`src/rtl/tetris_input_pkg.sv`:
```
// Shared types and default timing for the Tetris button input conditioner.
// Defaults assume a 50 MHz system clock.
package tetris_input_pkg;

  localparam int unsigned DEF_DEBOUNCE_CYCLES = 500000;
  localparam int unsigned DEF_REPEAT_DELAY    = 15000000;
  localparam int unsigned DEF_REPEAT_PERIOD   = 5000000;

  typedef enum logic [2:0] {
    IDLE,
    HOLD_R,
    HOLD_L,
    REPEAT_R,
    REPEAT_L
  } rpt_state_e;

  function automatic int unsigned max_u(
    input int unsigned a,
    input int unsigned b
  );
    return (a > b) ? a : b;
  endfunction

endpackage

```
`src/rtl/tetris_input_conditioner_debounce.sv`:
```
// One button channel: 2-flop synchronizer, debounce counter and
// rising-edge detect on the accepted level.
module debounce_channel
  import tetris_input_pkg::*;
#(
  parameter int unsigned DEBOUNCE_CYCLES = DEF_DEBOUNCE_CYCLES
) (
  input  logic clk_i,
  input  logic rst_ni,
  input  logic raw_i,
  output logic level_o,
  output logic rise_o
);

  localparam int unsigned CW = $clog2(DEBOUNCE_CYCLES + 1);
  localparam logic [CW-1:0] LAST = CW'(DEBOUNCE_CYCLES - 1);

  logic          sync1_q, sync2_q;
  logic          stable_q, stable_d;
  logic          prev_q;
  logic [CW-1:0] cnt_q, cnt_d;

  always_comb begin
    stable_d = stable_q;
    cnt_d    = '0;
    if (sync2_q != stable_q) begin
      // >= rather than == so the counter can never run past the limit
      if (cnt_q >= LAST) begin
        stable_d = ~stable_q;
      end else begin
        cnt_d = cnt_q + CW'(1);
      end
    end
  end

  always_ff @(posedge clk_i or negedge rst_ni) begin
    if (!rst_ni) begin
      sync1_q  <= 1'b0;
      sync2_q  <= 1'b0;
      stable_q <= 1'b0;
      prev_q   <= 1'b0;
      cnt_q    <= '0;
    end else begin
      sync1_q  <= raw_i;
      sync2_q  <= sync1_q;
      stable_q <= stable_d;
      prev_q   <= stable_q;
      cnt_q    <= cnt_d;
    end
  end

  assign level_o = stable_q;
  assign rise_o  = stable_q & ~prev_q;

endmodule

```
`src/rtl/tetris_input_conditioner.sv`:
```
// Debounced left/right move pulses for the game logic.
// Define TETRIS_INPUT_AUTOREPEAT_EN to add hold-to-repeat.
module tetris_input_conditioner
  import tetris_input_pkg::*;
#(
  parameter int unsigned DEBOUNCE_CYCLES = DEF_DEBOUNCE_CYCLES,
  parameter int unsigned REPEAT_DELAY    = DEF_REPEAT_DELAY,
  parameter int unsigned REPEAT_PERIOD   = DEF_REPEAT_PERIOD
) (
  input  logic       clk,
  input  logic       rst_n,
  input  logic       btn_r,
  input  logic       btn_l,
  output logic       moveR,
  output logic       moveL,
  output logic [1:0] btn_level
);

  if (DEBOUNCE_CYCLES < 1 || REPEAT_DELAY < 1 || REPEAT_PERIOD < 1) begin : g_bad_param
    $error("tetris_input_conditioner: timing parameters must be >= 1");
  end

  logic lvl_r, lvl_l;
  logic rise_r, rise_l;
  logic press_r, press_l;
  logic both;
  logic move_r_d, move_l_d;
  logic move_r_q, move_l_q;

  debounce_channel #(
    .DEBOUNCE_CYCLES(DEBOUNCE_CYCLES)
  ) u_db_r (
    .clk_i  (clk),
    .rst_ni (rst_n),
    .raw_i  (btn_r),
    .level_o(lvl_r),
    .rise_o (rise_r)
  );

  debounce_channel #(
    .DEBOUNCE_CYCLES(DEBOUNCE_CYCLES)
  ) u_db_l (
    .clk_i  (clk),
    .rst_ni (rst_n),
    .raw_i  (btn_l),
    .level_o(lvl_l),
    .rise_o (rise_l)
  );

  assign both    = lvl_r & lvl_l;
  assign press_r = rise_r & ~lvl_l;
  assign press_l = rise_l & ~lvl_r;

`ifdef TETRIS_INPUT_AUTOREPEAT_EN
  localparam int unsigned RW =
    $clog2(max_u(REPEAT_DELAY, REPEAT_PERIOD) + 1);
  localparam logic [RW-1:0] DLY_LAST = RW'(REPEAT_DELAY - 1);
  localparam logic [RW-1:0] PER_LAST = RW'(REPEAT_PERIOD - 1);

  rpt_state_e    state_q, state_d;
  logic [RW-1:0] rcnt_q, rcnt_d;
  logic [RW-1:0] rcnt_inc;

  assign rcnt_inc = (rcnt_q == '1) ? rcnt_q : rcnt_q + RW'(1);

  always_comb begin
    state_d  = state_q;
    rcnt_d   = '0;
    move_r_d = 1'b0;
    move_l_d = 1'b0;
    unique case (state_q)
      IDLE: begin
        if (press_r) begin
          move_r_d = 1'b1;
          state_d  = HOLD_R;
        end else if (press_l) begin
          move_l_d = 1'b1;
          state_d  = HOLD_L;
        end
      end
      HOLD_R: begin
        if (!lvl_r || lvl_l) begin
          state_d = IDLE;
        end else if (rcnt_q >= DLY_LAST) begin
          move_r_d = 1'b1;
          state_d  = REPEAT_R;
        end else begin
          rcnt_d = rcnt_inc;
        end
      end
      HOLD_L: begin
        if (!lvl_l || lvl_r) begin
          state_d = IDLE;
        end else if (rcnt_q >= DLY_LAST) begin
          move_l_d = 1'b1;
          state_d  = REPEAT_L;
        end else begin
          rcnt_d = rcnt_inc;
        end
      end
      REPEAT_R: begin
        if (!lvl_r || lvl_l) begin
          state_d = IDLE;
        end else if (rcnt_q >= PER_LAST) begin
          move_r_d = 1'b1;
        end else begin
          rcnt_d = rcnt_inc;
        end
      end
      REPEAT_L: begin
        if (!lvl_l || lvl_r) begin
          state_d = IDLE;
        end else if (rcnt_q >= PER_LAST) begin
          move_l_d = 1'b1;
        end else begin
          rcnt_d = rcnt_inc;
        end
      end
      default: state_d = IDLE;
    endcase
    // both buttons down is a chord, never a move
    if (both) begin
      state_d  = IDLE;
      rcnt_d   = '0;
      move_r_d = 1'b0;
      move_l_d = 1'b0;
    end
  end

  always_ff @(posedge clk or negedge rst_n) begin
    if (!rst_n) begin
      state_q <= IDLE;
      rcnt_q  <= '0;
    end else begin
      state_q <= state_d;
      rcnt_q  <= rcnt_d;
    end
  end
`else
  always_comb begin
    move_r_d = press_r;
    move_l_d = press_l;
  end
`endif

  always_ff @(posedge clk or negedge rst_n) begin
    if (!rst_n) begin
      move_r_q <= 1'b0;
      move_l_q <= 1'b0;
    end else begin
      move_r_q <= move_r_d;
      move_l_q <= move_l_d;
    end
  end

  assign moveR     = move_r_q;
  assign moveL     = move_l_q;
  assign btn_level = {lvl_r, lvl_l};

endmodule

```
`config.mk`:
```
export PLATFORM = ihp-sg13g2
export DESIGN_NAME = tetris_input_conditioner
export DESIGN_NICKNAME = d
export VERILOG_FILES = /design/src/rtl/tetris_input_pkg.sv /design/src/rtl/tetris_input_conditioner_debounce.sv /design/src/rtl/tetris_input_conditioner.sv
export SDC_FILE = /design/constraint.sdc
export NUM_CORES = 1
export LEC_CHECK = 0
export BUFFER_PORTS_ARGS = -buffer_cell sg13g2_buf_4
export CORE_UTILIZATION = 35
export DETAILED_ROUTE_END_ITERATION = 16
export PLACE_DENSITY_LB_ADDON = 0.2
export SETUP_SLACK_MARGIN = 0.4
export SYNTH_ARGS = -nofsm -noshare
export SYNTH_HDL_FRONTEND = slang
export SYNTH_SLANG_ARGS = --single-unit
export TNS_END_PERCENT = 50
```
`constraint.sdc`:
```
create_clock -name clk -period 1.29 [get_ports clk]
set_input_delay 0.1935 -clock clk [delete_from_list [all_inputs] [get_ports clk]]
set_output_delay 0.1935 -clock clk [all_outputs]
set_load 0.02 [all_outputs]
```
**After elaboration in Yosys (flattened, before gate mapping)**

Index checks and enable logic that the tools add are counted.

- Bits in registers: 48
- Input bits: 4
- Output and inout bits: 4
- Logic and storage cells: 32

- $add $sub $neg: 2
- $lt $le $gt $ge: 2
- Eq/ne operators: 2
- Multiplexer cells: 4
- Bitwise gates (word level): 8
- Reductions and logical operators: 2

Operator list:

| kind | count |
|---|---|
| 19-bit 2-to-1 mux | 4 |
| 19-bit by 1-bit adder with 19-bit output, second input constant | 2 |
| 19-bit greater-or-equal comparator, second input constant | 2 |
| 1-bit AND | 4 |
| 1-bit NOT | 4 |
| 2-bit AND reduction | 2 |
| 1-bit inequality test | 2 |

**Depth between registers and ports, before layout**

Gate-level depths: netlist of run 1.

- Depth in word-level cells: 3
- Depth in mapped cells: 7
- Mapped depth without buffers: 5

**By module**

From an unflattened synthesis of run 1, not the netlist that was laid out.

- Cells, all modules: 206
- Area total of the unflattened synthesis: 4046.0 µm²

Modules (own cells, without submodules):

| module | times used | cells each | area each (µm²) | seq. area each (µm²) |
|---|---|---|---|---|
| debounce_channel | 2 | 100 | 1954.1 | 1126.7 |
| tetris_input_conditioner | 1 | 6 | 137.9 | 98.0 |

**Worst setup path before layout of run 1**

Ideal clock, no wire load.

- Path kind: flip-flop to flip-flop
- Start point: register u_db_r.cnt_q[0]
- End point: register u_db_r.cnt_q[13]
- Setup time: 118 ps
- Arrival: 1072 ps
- Data required time: 1172 ps
- Slack: 100 ps
- Stages on the path, launching flop included: 8
- Buffers on the path: 2
- Period minus slack after synthesis: 1190 ps
- Cells stage by stage: dfrbpq_1 nand4_1 nor2_2 o21ai_1 a22oi_1 buf_8 buf_16 nor2_1

- Longest elaborated chain between the ends: 3
- Elaborated cells on any way between the ends: 4
- Those cells by class: add/sub (1); order compare (1); mux (2)

Ends and longest elaborated chain:

| element | line | text |
|---|---|---|
| start: declaration | tetris_input_conditioner_debounce.sv:21 | `logic [CW-1:0] cnt_q, cnt_d;` |
| start signal: assignment | tetris_input_conditioner_debounce.sv:48 | `cnt_q <= cnt_d;` |
| 19-bit by 1-bit adder with 19-bit output or 19-bit greater-or-equal comparator (tied branches) | tetris_input_conditioner_debounce.sv:31, tetris_input_conditioner_debounce.sv:28 |  |
| 19-bit 2-to-1 mux * | tetris_input_conditioner_debounce.sv:28 | `if (cnt_q >= LAST) begin` |
| 19-bit 2-to-1 mux * | tetris_input_conditioner_debounce.sv:26 | `if (sync2_q != stable_q) begin` |
| net u_db_r.cnt_d[13] | tetris_input_conditioner_debounce.sv:21 |  |

The timed path passes the listed nets; every way through them passes the cells marked *.
A chain may end at the register's enable or synchronous reset.

**Worst setup path in the final report of run 1**

- Start point: register u_db_r.cnt_q[3]
- End point: register u_db_r.cnt_q[3]

Same word-level chain as after synthesis.

==> impl_metrics.json, run 1 <==
{
  "routed_via_density": 5.63,
  "timing.setup.tns_ns": 0,
  "htreeDepth": 3,
  "initial_antenna_violation_count": 0,
  "tritoncts": "built",
  "timing_worst_setup_path_type": "register to register",
  "synth.top_cells.by_count": "48 x dfrbpq_1, 35 x nor2_1, 18 x xnor2_1, 18 x xor2_1",
  "final-seq-area_um2": 2370,
  "n_tap_cell": 0,
  "grt_usage_pct": 4.03,
  "die_h_um": 142,
  "hold_buffers": 0,
  "cts.root.buffer_cell": "buf_4",
  "multi_input_comb_area_um2": 1690,
  "route.vias.total": 1577,
  "placed_cells_incl_taps": 228,
  "mapped_cells": 207,
  "timing_worst_slew_pin_value_ns": 0.219,
  "stdcell_count": 280,
  "hold_path_class": "input pin to register",
  "achievable-frequency_mhz": 886,
  "timing.hold.worst.start": "btn_r",
  "cpPeakStageDelay_ns": 0.19,
  "p_leak_nw": 426,
  "synth-compound-area-share_pct": 2.52,
  "run_status": "finished, final reports clean",
  "drive_above_1_share_pct": 29.6,
  "fin_worst_skew_ns": 0.00431,
  "dr.pass1.iters": 4,
  "cts.sinks": 48,
  "seq_area_frac_synth_pct": 58.3,
  "grt_max_degree": 9,
  "routedWlPerCell_um": 20.2,
  "most_frequent_cp_cell": "buf_1",
  "crit_path_top_delay_cell": "dfrbpq_1",
  "timing.max_cap.violations": 0,
  "yosysMostFrequentCell": "dfrbpq_1",
  "critical_path.reg2reg.endpoint": "u_db_r.cnt_q[3]",
  "slew_headroom_pct": 91.3,
  "ioPinCount": 8,
  "syn-mean-instance-area_um2": 19.5,
  "drc_violations": 0,
  "critPathRequiredTime_ns": 1.40,
  "unrepaired_setup_endpoints_after_global_routing": "yes",
  "reg2reg_start": "u_db_r.cnt_q[3]",
  "synth_xor_area_share_pct": 12.9,
  "yosys_register_bits": 48,
  "post_synth_and_or_nand_nor_area_fraction_pct": 22.5,
  "report.final.slew_viol_count": 0,
  "clock_latency_ns": 0.23,
  "setup.worst_path.start_class": "register",
  "synth.net_count": 211,
  "final-hold-violation-count": 0,
  "worstPathMaxFanout": 2,
  "netlist.area_leader.share_pct": 58.3,
  "die_area_um2": 20300,
  "route.antenna.remaining_nets": 0,
  "cell_types_with_the_largest_area_share_after_synthesis": "dfrbpq_1 58%, xnor2_1 6.5%, xor2_1 6.5%",
  "drt_iter0_markers": 69,
  "coreArea_um2": 11300,
  "endpoint_kind": "register",
  "place_congestion": 0.442,
  "grt_first_pass_wirelength_um": 9190,
  "final_wirelength_um": 5650,
  "synthesized_cell_area_um2": 4040,
  "antennaDiodeCount": 0,
  "rr_worst_depth": 12,
  "layout_worst_path_cycle_share_pct": 87.5,
  "cell_type_contributing_the_most_total_cell_area_after_synthesis": "dfrbpq_1",
  "initial_core_util_pct": 35.6,
  "combinational_family_with_the_most_area_after_synthesis": "simple AND/OR/NAND/NOR gates",
  "worstPathCellList": "buf_1, buf_1, buf_1, buf_1, buf_1, buf_1, buf_1, buf_1, buf_1, buf_1, xor2_1, nor2_2",
  "period_needed_ns": 1.13,
  "port_buffers": 7,
  "irDropWorstVdd_mv": 5.90,
  "grt_pass1_vias": 1645,
  "row_count": 28,
  "floorplan.die.width_um": 142,
  "rrSetupSlack_ns": 0.16,
  "fillers": 680,
  "post_synth_top_flop": "dfrbpq_1",
  "cts_buffer_depth": 2,
  "drv_fanout": 0,
  "clk_pin_slew_worst_paths_ns": 0.04,
  "power_density_nw_per_um2": 627,
  "post_synthesis_to_final_layout_area_growth_pct": 21.3,
  "worst-endpoint-arrival_ns": 1.24,
  "holdPathEnd": "u_db_r.sync1_q",
  "synthDistinctLibCells": 25,
  "setup_viol": 0,
  "post_synthesis_mux_area_share_pct": 0,
  "ys.warnings.count": 1,
  "place_hpwl_um": 3680,
  "cts_inserted_buffers": 9,
  "final_layout_net_count": 279,
  "grt.overflow.total": 0,
  "min_path_cells": 1
}
## stage by stage
step | worst slack [ns] | area (um2) | hold WS [ns] | power [mW] | utilization [%]
finish | 0.162 | 4890 | 0.0528 | 3.07 | 43.2
global route | 0.0833 | 4890 | 0.0292 | 3.18 | 43.2
CTS | 0.193 | 4650 | 0.0439 | 3.01 | 41.0
detailed placement | 0.0753 | 4240 | 0.188 | 2.34 | 37.4
global placement | 0.0857 | 4240 | 0.189 | 2.34 | 37.4
floorplan | 0.129 | 4100 | 0.184 | 2.29 | -
## state kept, by name (all words and copies together) (netlist names)
register	flops
u_db_r.sync2_q	1
moveL	1
u_db_l.cnt_q	19
u_db_r.sync1_q	1
u_db_l.sync1_q	1
u_db_l.level_o	1
u_db_l.sync2_q	1
u_db_l.prev_q	1
u_db_r.cnt_q	19
u_db_r.level_o	1
moveR	1
u_db_r.prev_q	1
## cell usage in the layout (no fill, tap or decap), drive strengths merged
| cell | count |
|---|---|
| nor4 | 3 |
| nand2 | 12 |
| and2 | 2 |
| buf | 79 |
| xor2 | 18 |
| or3 | 2 |
| and4 | 5 |
| a22oi | 2 |
| inv | 9 |
| nor2 | 39 |
| nand3 | 12 |
| xnor2 | 18 |
| a21oi | 2 |
| nor3 | 6 |
| dfrbpq | 48 |
| nand4 | 12 |
| a21o | 2 |
| and3 | 5 |
| o21ai | 4 |
## final cells by class
cell class / count / area share [%]
inverters: 9 / 1.00
flip-flops and latches: 48 / 48.4
multi-input cells: 144 / 34.4
repair buffers: 63 / 12.5
clock buffers: 16 / 3.71
## worst max-delay path: cells and delay by family (launching register included)
family / cells / cell delay, ns
XOR/XNOR: 1 / 0.12
buffers and inverters: 10 / 0.66
flip-flops: 1 / 0.19
AND/OR/NAND/NOR: 1 / 0.05
## report_power, final
part	internal [mW]	switching, mW
clock network	0.317	0.318
logic	0.139	0.127
registers	2.13	0.0346
total	2.59	0.479
## worst max path at each step
| stage | cells past startpoint | end | startpoint |
|---|---|---|---|
| final | 12 | u_db_r.cnt_q[3] | u_db_r.cnt_q[3] |
| after global routing | 12 | u_db_r.cnt_q[3] | u_db_r.cnt_q[3] |
| after CTS | 7 | u_db_r.cnt_q[17] | u_db_r.cnt_q[3] |
| after detailed placement | 7 | u_db_r.cnt_q[4] | u_db_r.cnt_q[1] |
| after global placement | 7 | u_db_r.cnt_q[17] | u_db_r.cnt_q[1] |
| after floorplan | 7 | u_db_r.cnt_q[13] | u_db_r.cnt_q[3] |
## per-layer routing
layer	vias to the layer above	wire length (um)	track usage (%)
Metal1	879	-	-
Metal3	16	2540	6.65
Metal5	-	0	0
Metal4	0	64	0
Metal2	682	3040	9.82
## kinds of logic after synthesis
family,after synthesis
flops,48
buf+inv,15
xor+xnor,36
compound gates,10
simple gates,98
## repair_timing
item                                    CTS  global route
pin swaps                                23            17
gates resized for setup                  25            19
endpoints found under the setup margin   40            40
setup buffers                            15            21
No activity file was read; power rests on OpenSTA's default activity.
==> run 2, diff against run 1 <==
SYNTH_HIERARCHICAL = 1   (was unset)
clock period = 1.1 ns   (was 1.29 ns; I/O delays follow)
==> run 2 against run 1 <==
  * First-iteration DRC count down 12%
  * Combinational power up 4%
  * Area after synthesis up 0.27%
  * Design area up 2.4%
  * Power up 15%
  * Utilization up 1.0 points
  * Critical path depth down 7
  * Via count up 1.6%
  * Clock power up 15%
==> impl_metrics.json, run 2 <==
{
  "layout_common_cells": "58 x buf_1, 31 x dfrbpq_1, 23 x nor2_2, 20 x xor2_1, 19 x nor2_1",
  "worst_path_dominant_cell_family": "simple AND/OR/NAND/NOR gates",
  "die_area_um2": 20300,
  "coreArea_um2": 11300,
  "setup.worst_path.start_class": "register",
  "routed_via_density": 5.51,
  "placed_cells_incl_taps": 259,
  "netlist.area_leader.share_pct": 58.1,
  "placement_cell_area_um2": 4530,
  "drv_fanout": 0,
  "hold_path_class": "input pin to asynchronous set/reset pin",
  "grt_usage_pct": 4.15,
  "grt.overflow.total": 0,
  "cell_types_with_the_largest_area_share_after_synthesis": "dfrbpq_1 58%, nor2_1 7.5%, xor2_1 7.2%",
  "power_density_nw_per_um2": 707,
  "slew_headroom_pct": 90.9,
  "synthesized_cell_area_um2": 4050,
  "postLayoutCellArea_um2": 5010,
  "ys.warnings.count": 5,
  "yosys_register_bits": 48,
  "post_synthesis_to_final_layout_area_growth_pct": 23.9,
  "drt_iter0_markers": 61,
  "worstPathMaxFanout": 4,
  "layout.core_utilization_pct": 44.2,
  "fillers": 674,
  "final_layout_net_count": 291,
  "grt_max_degree": 9,
  "irDropWorstVdd_mv": 8.46,
  "cell_type_contributing_the_most_total_cell_area_after_synthesis": "dfrbpq_1",
  "place_congestion": 0.446,
  "final.setup.worst_slack_ns": 0.0422,
  "cts_inserted_buffers": 9,
  "layout.cells.most_common": "buf_1",
  "final_wirelength_um": 5550,
  "worstPathCellList": "nand4_1, nor4_2, nand3_1, xor2_1, nor2_1",
  "synth.net_count": 210,
  "place_hpwl_um": 4000,
  "worst-endpoint-arrival_ns": 1.17,
  "row_count": 28,
  "post_synth_top_flop": "dfrbpq_1",
  "timing.setup.tns_ns": 0,
  "route.vias.total": 1602,
  "die_h_um": 143,
  "antennaDiodeCount": 0,
  "htreeDepth": 3,
  "cts.sinks": 48,
  "timing_worst_setup_path_type": "register to register",
  "period_needed_ns": 1.06,
  "layout_worst_path_cycle_share_pct": 96.2,
  "final-hold-violation-count": 0,
  "cts_buffer_depth": 2,
  "grt_pass1_vias": 1664,
  "n_tap_cell": 0,
  "synthDistinctLibCells": 23,
  "endpoint_kind": "register",
  "dr.pass1.iters": 4,
  "timing.max_cap.violations": 0,
  "top_regs": "u_db_l/cnt_q: 19 flops, u_db_r/cnt_q: 19 flops",
  "routedWlPerCell_um": 19.1,
  "synth.top_cells.by_count": "48 x dfrbpq_1, 42 x nor2_1, 20 x xor2_1, 16 x nand3_1, 16 x xnor2_1",
  "floorplan.die.width_um": 143,
  "timing.critical_path.buf_inv": 0,
  "clk_pin_slew_worst_paths_ns": 0.05,
  "syn-mean-instance-area_um2": 19.6,
  "unrepaired_setup_endpoints_after_global_routing": "yes",
  "initial_core_util_pct": 35.7,
  "ioPinCount": 8,
  "tritoncts": "built",
  "initial_antenna_violation_count": 0,
  "post-place-ws_ns": -0.00884,
  "drc_violations": 0,
  "clock_latency_ns": 0.23,
  "crit_path_top_delay_cell": "nor4_2",
  "stdcell_count": 291,
  "drive_above_1_share_pct": 30.6,
  "achievable-frequency_mhz": 945,
  "power.total_mw": 3.54,
  "cpPeakStageDelay_ns": 0.22,
  "setup_viol": 0,
  "critPathRequiredTime_ns": 1.21,
  "grt_first_pass_wirelength_um": 9450,
  "timing_worst_slew_pin_value_ns": 0.228,
  "whs_ns": 0.144,
  "yosysMostFrequentCell": "dfrbpq_1",
  "report.final.slew_viol_count": 0,
  "fin_worst_skew_ns": 0.00532,
  "p_leak_nw": 422,
  "seq_area_frac_synth_pct": 58.1,
  "mapped_cells": 206,
  "route.antenna.remaining_nets": 0,
  "cts.root.buffer_cell": "buf_4",
  "run_status": "finished, final reports clean",
  "port_buffers": 7
}
## run 2: cell count changes in the layout (fill, tap and decap cells not counted), moves of 3 or more
cell	before	now
and3_1	5	0
buf_1	48	58
buf_4	19	14
buf_8	4	8
dfrbpq_1	39	31
dfrbpq_2	9	17
inv_1	9	6
nand3_1	12	16
nor2_1	5	19
nor2_2	34	23
nor3_1	4	1
## run 2: per-layer routing
layer | global-route usage, % | vias up | wire [um]
Metal2 | 10.1 | 694 | 3200
Metal1 | - | 900 | -
Metal3 | 6.81 | 8 | 2310
Metal5 | 0 | - | 0
Metal4 | 0 | 0 | 45
## run 2: what timing repair did
action,4_1_cts,5_1_grt
pin swaps,34,18
hold buffers,0,2
endpoints found under the hold margin,0,2
setup endpoints to repair,42,45
resized for setup,26,19
setup buffers,10,5
## run 2: final cells by class
type                            instances  area [um2]  share of cell area, %
Multi-Input combinational cell        146        1670                   33.3
Sequential cell                        48        2380                   47.5
Timing Repair Buffer                   76         753                   15.0
Inverter                                6        32.7                  0.652
Clock buffer                           15         174                   3.48
## run 2: logic make-up (layout without fill, tap and decap cells)
| group | after synthesis | after routing | share of synthesized area, % |
|---|---|---|---|
| AND/OR/NAND/NOR | 98 | 98 | 22.2 |
| AO/OA/AOI/OAI | 10 | 10 | 2.33 |
| buffers and inverters | 12 | 97 | 3.50 |
| multiplexers | 2 | 2 | 0.987 |
| flip-flops | 48 | 48 | 58.1 |
| XOR/XNOR | 36 | 36 | 12.9 |
## run 2: worst paths after layout
check / startpoint / cells after the start / end / slack, ns
worst max register to register: u_db_r/cnt_q[9] / 5 / u_db_r/cnt_q[17] / 0.04
max in group asynchronous: rst_n / 3 / u_db_r/prev_q / 0.65
worst max-delay path: u_db_r/cnt_q[9] / 5 / u_db_r/cnt_q[17] / 0.04
min in group clk: u_db_l/sync1_q / 0 / u_db_l/sync2_q / 0.20
worst min-delay path: rst_n / 1 / u_db_r/cnt_q[14] / 0.14
worst min register to register: u_db_l/sync1_q / 0 / u_db_l/sync2_q / 0.20
## run 2: report_power, final
group	total (mW)	switching (mW)	internal, mW
Sequential	2.53	0.0294	2.50
Combinational	0.276	0.137	0.139
Clock	0.732	0.370	0.362
## run 2: worst register-to-register path: cells and delay by family (launching register included)
kind                      cells  stage delay [ns]
DFF                           1             0.21
and+or+nand+nor               4             0.61
xor gates and xnor gates      1             0.12
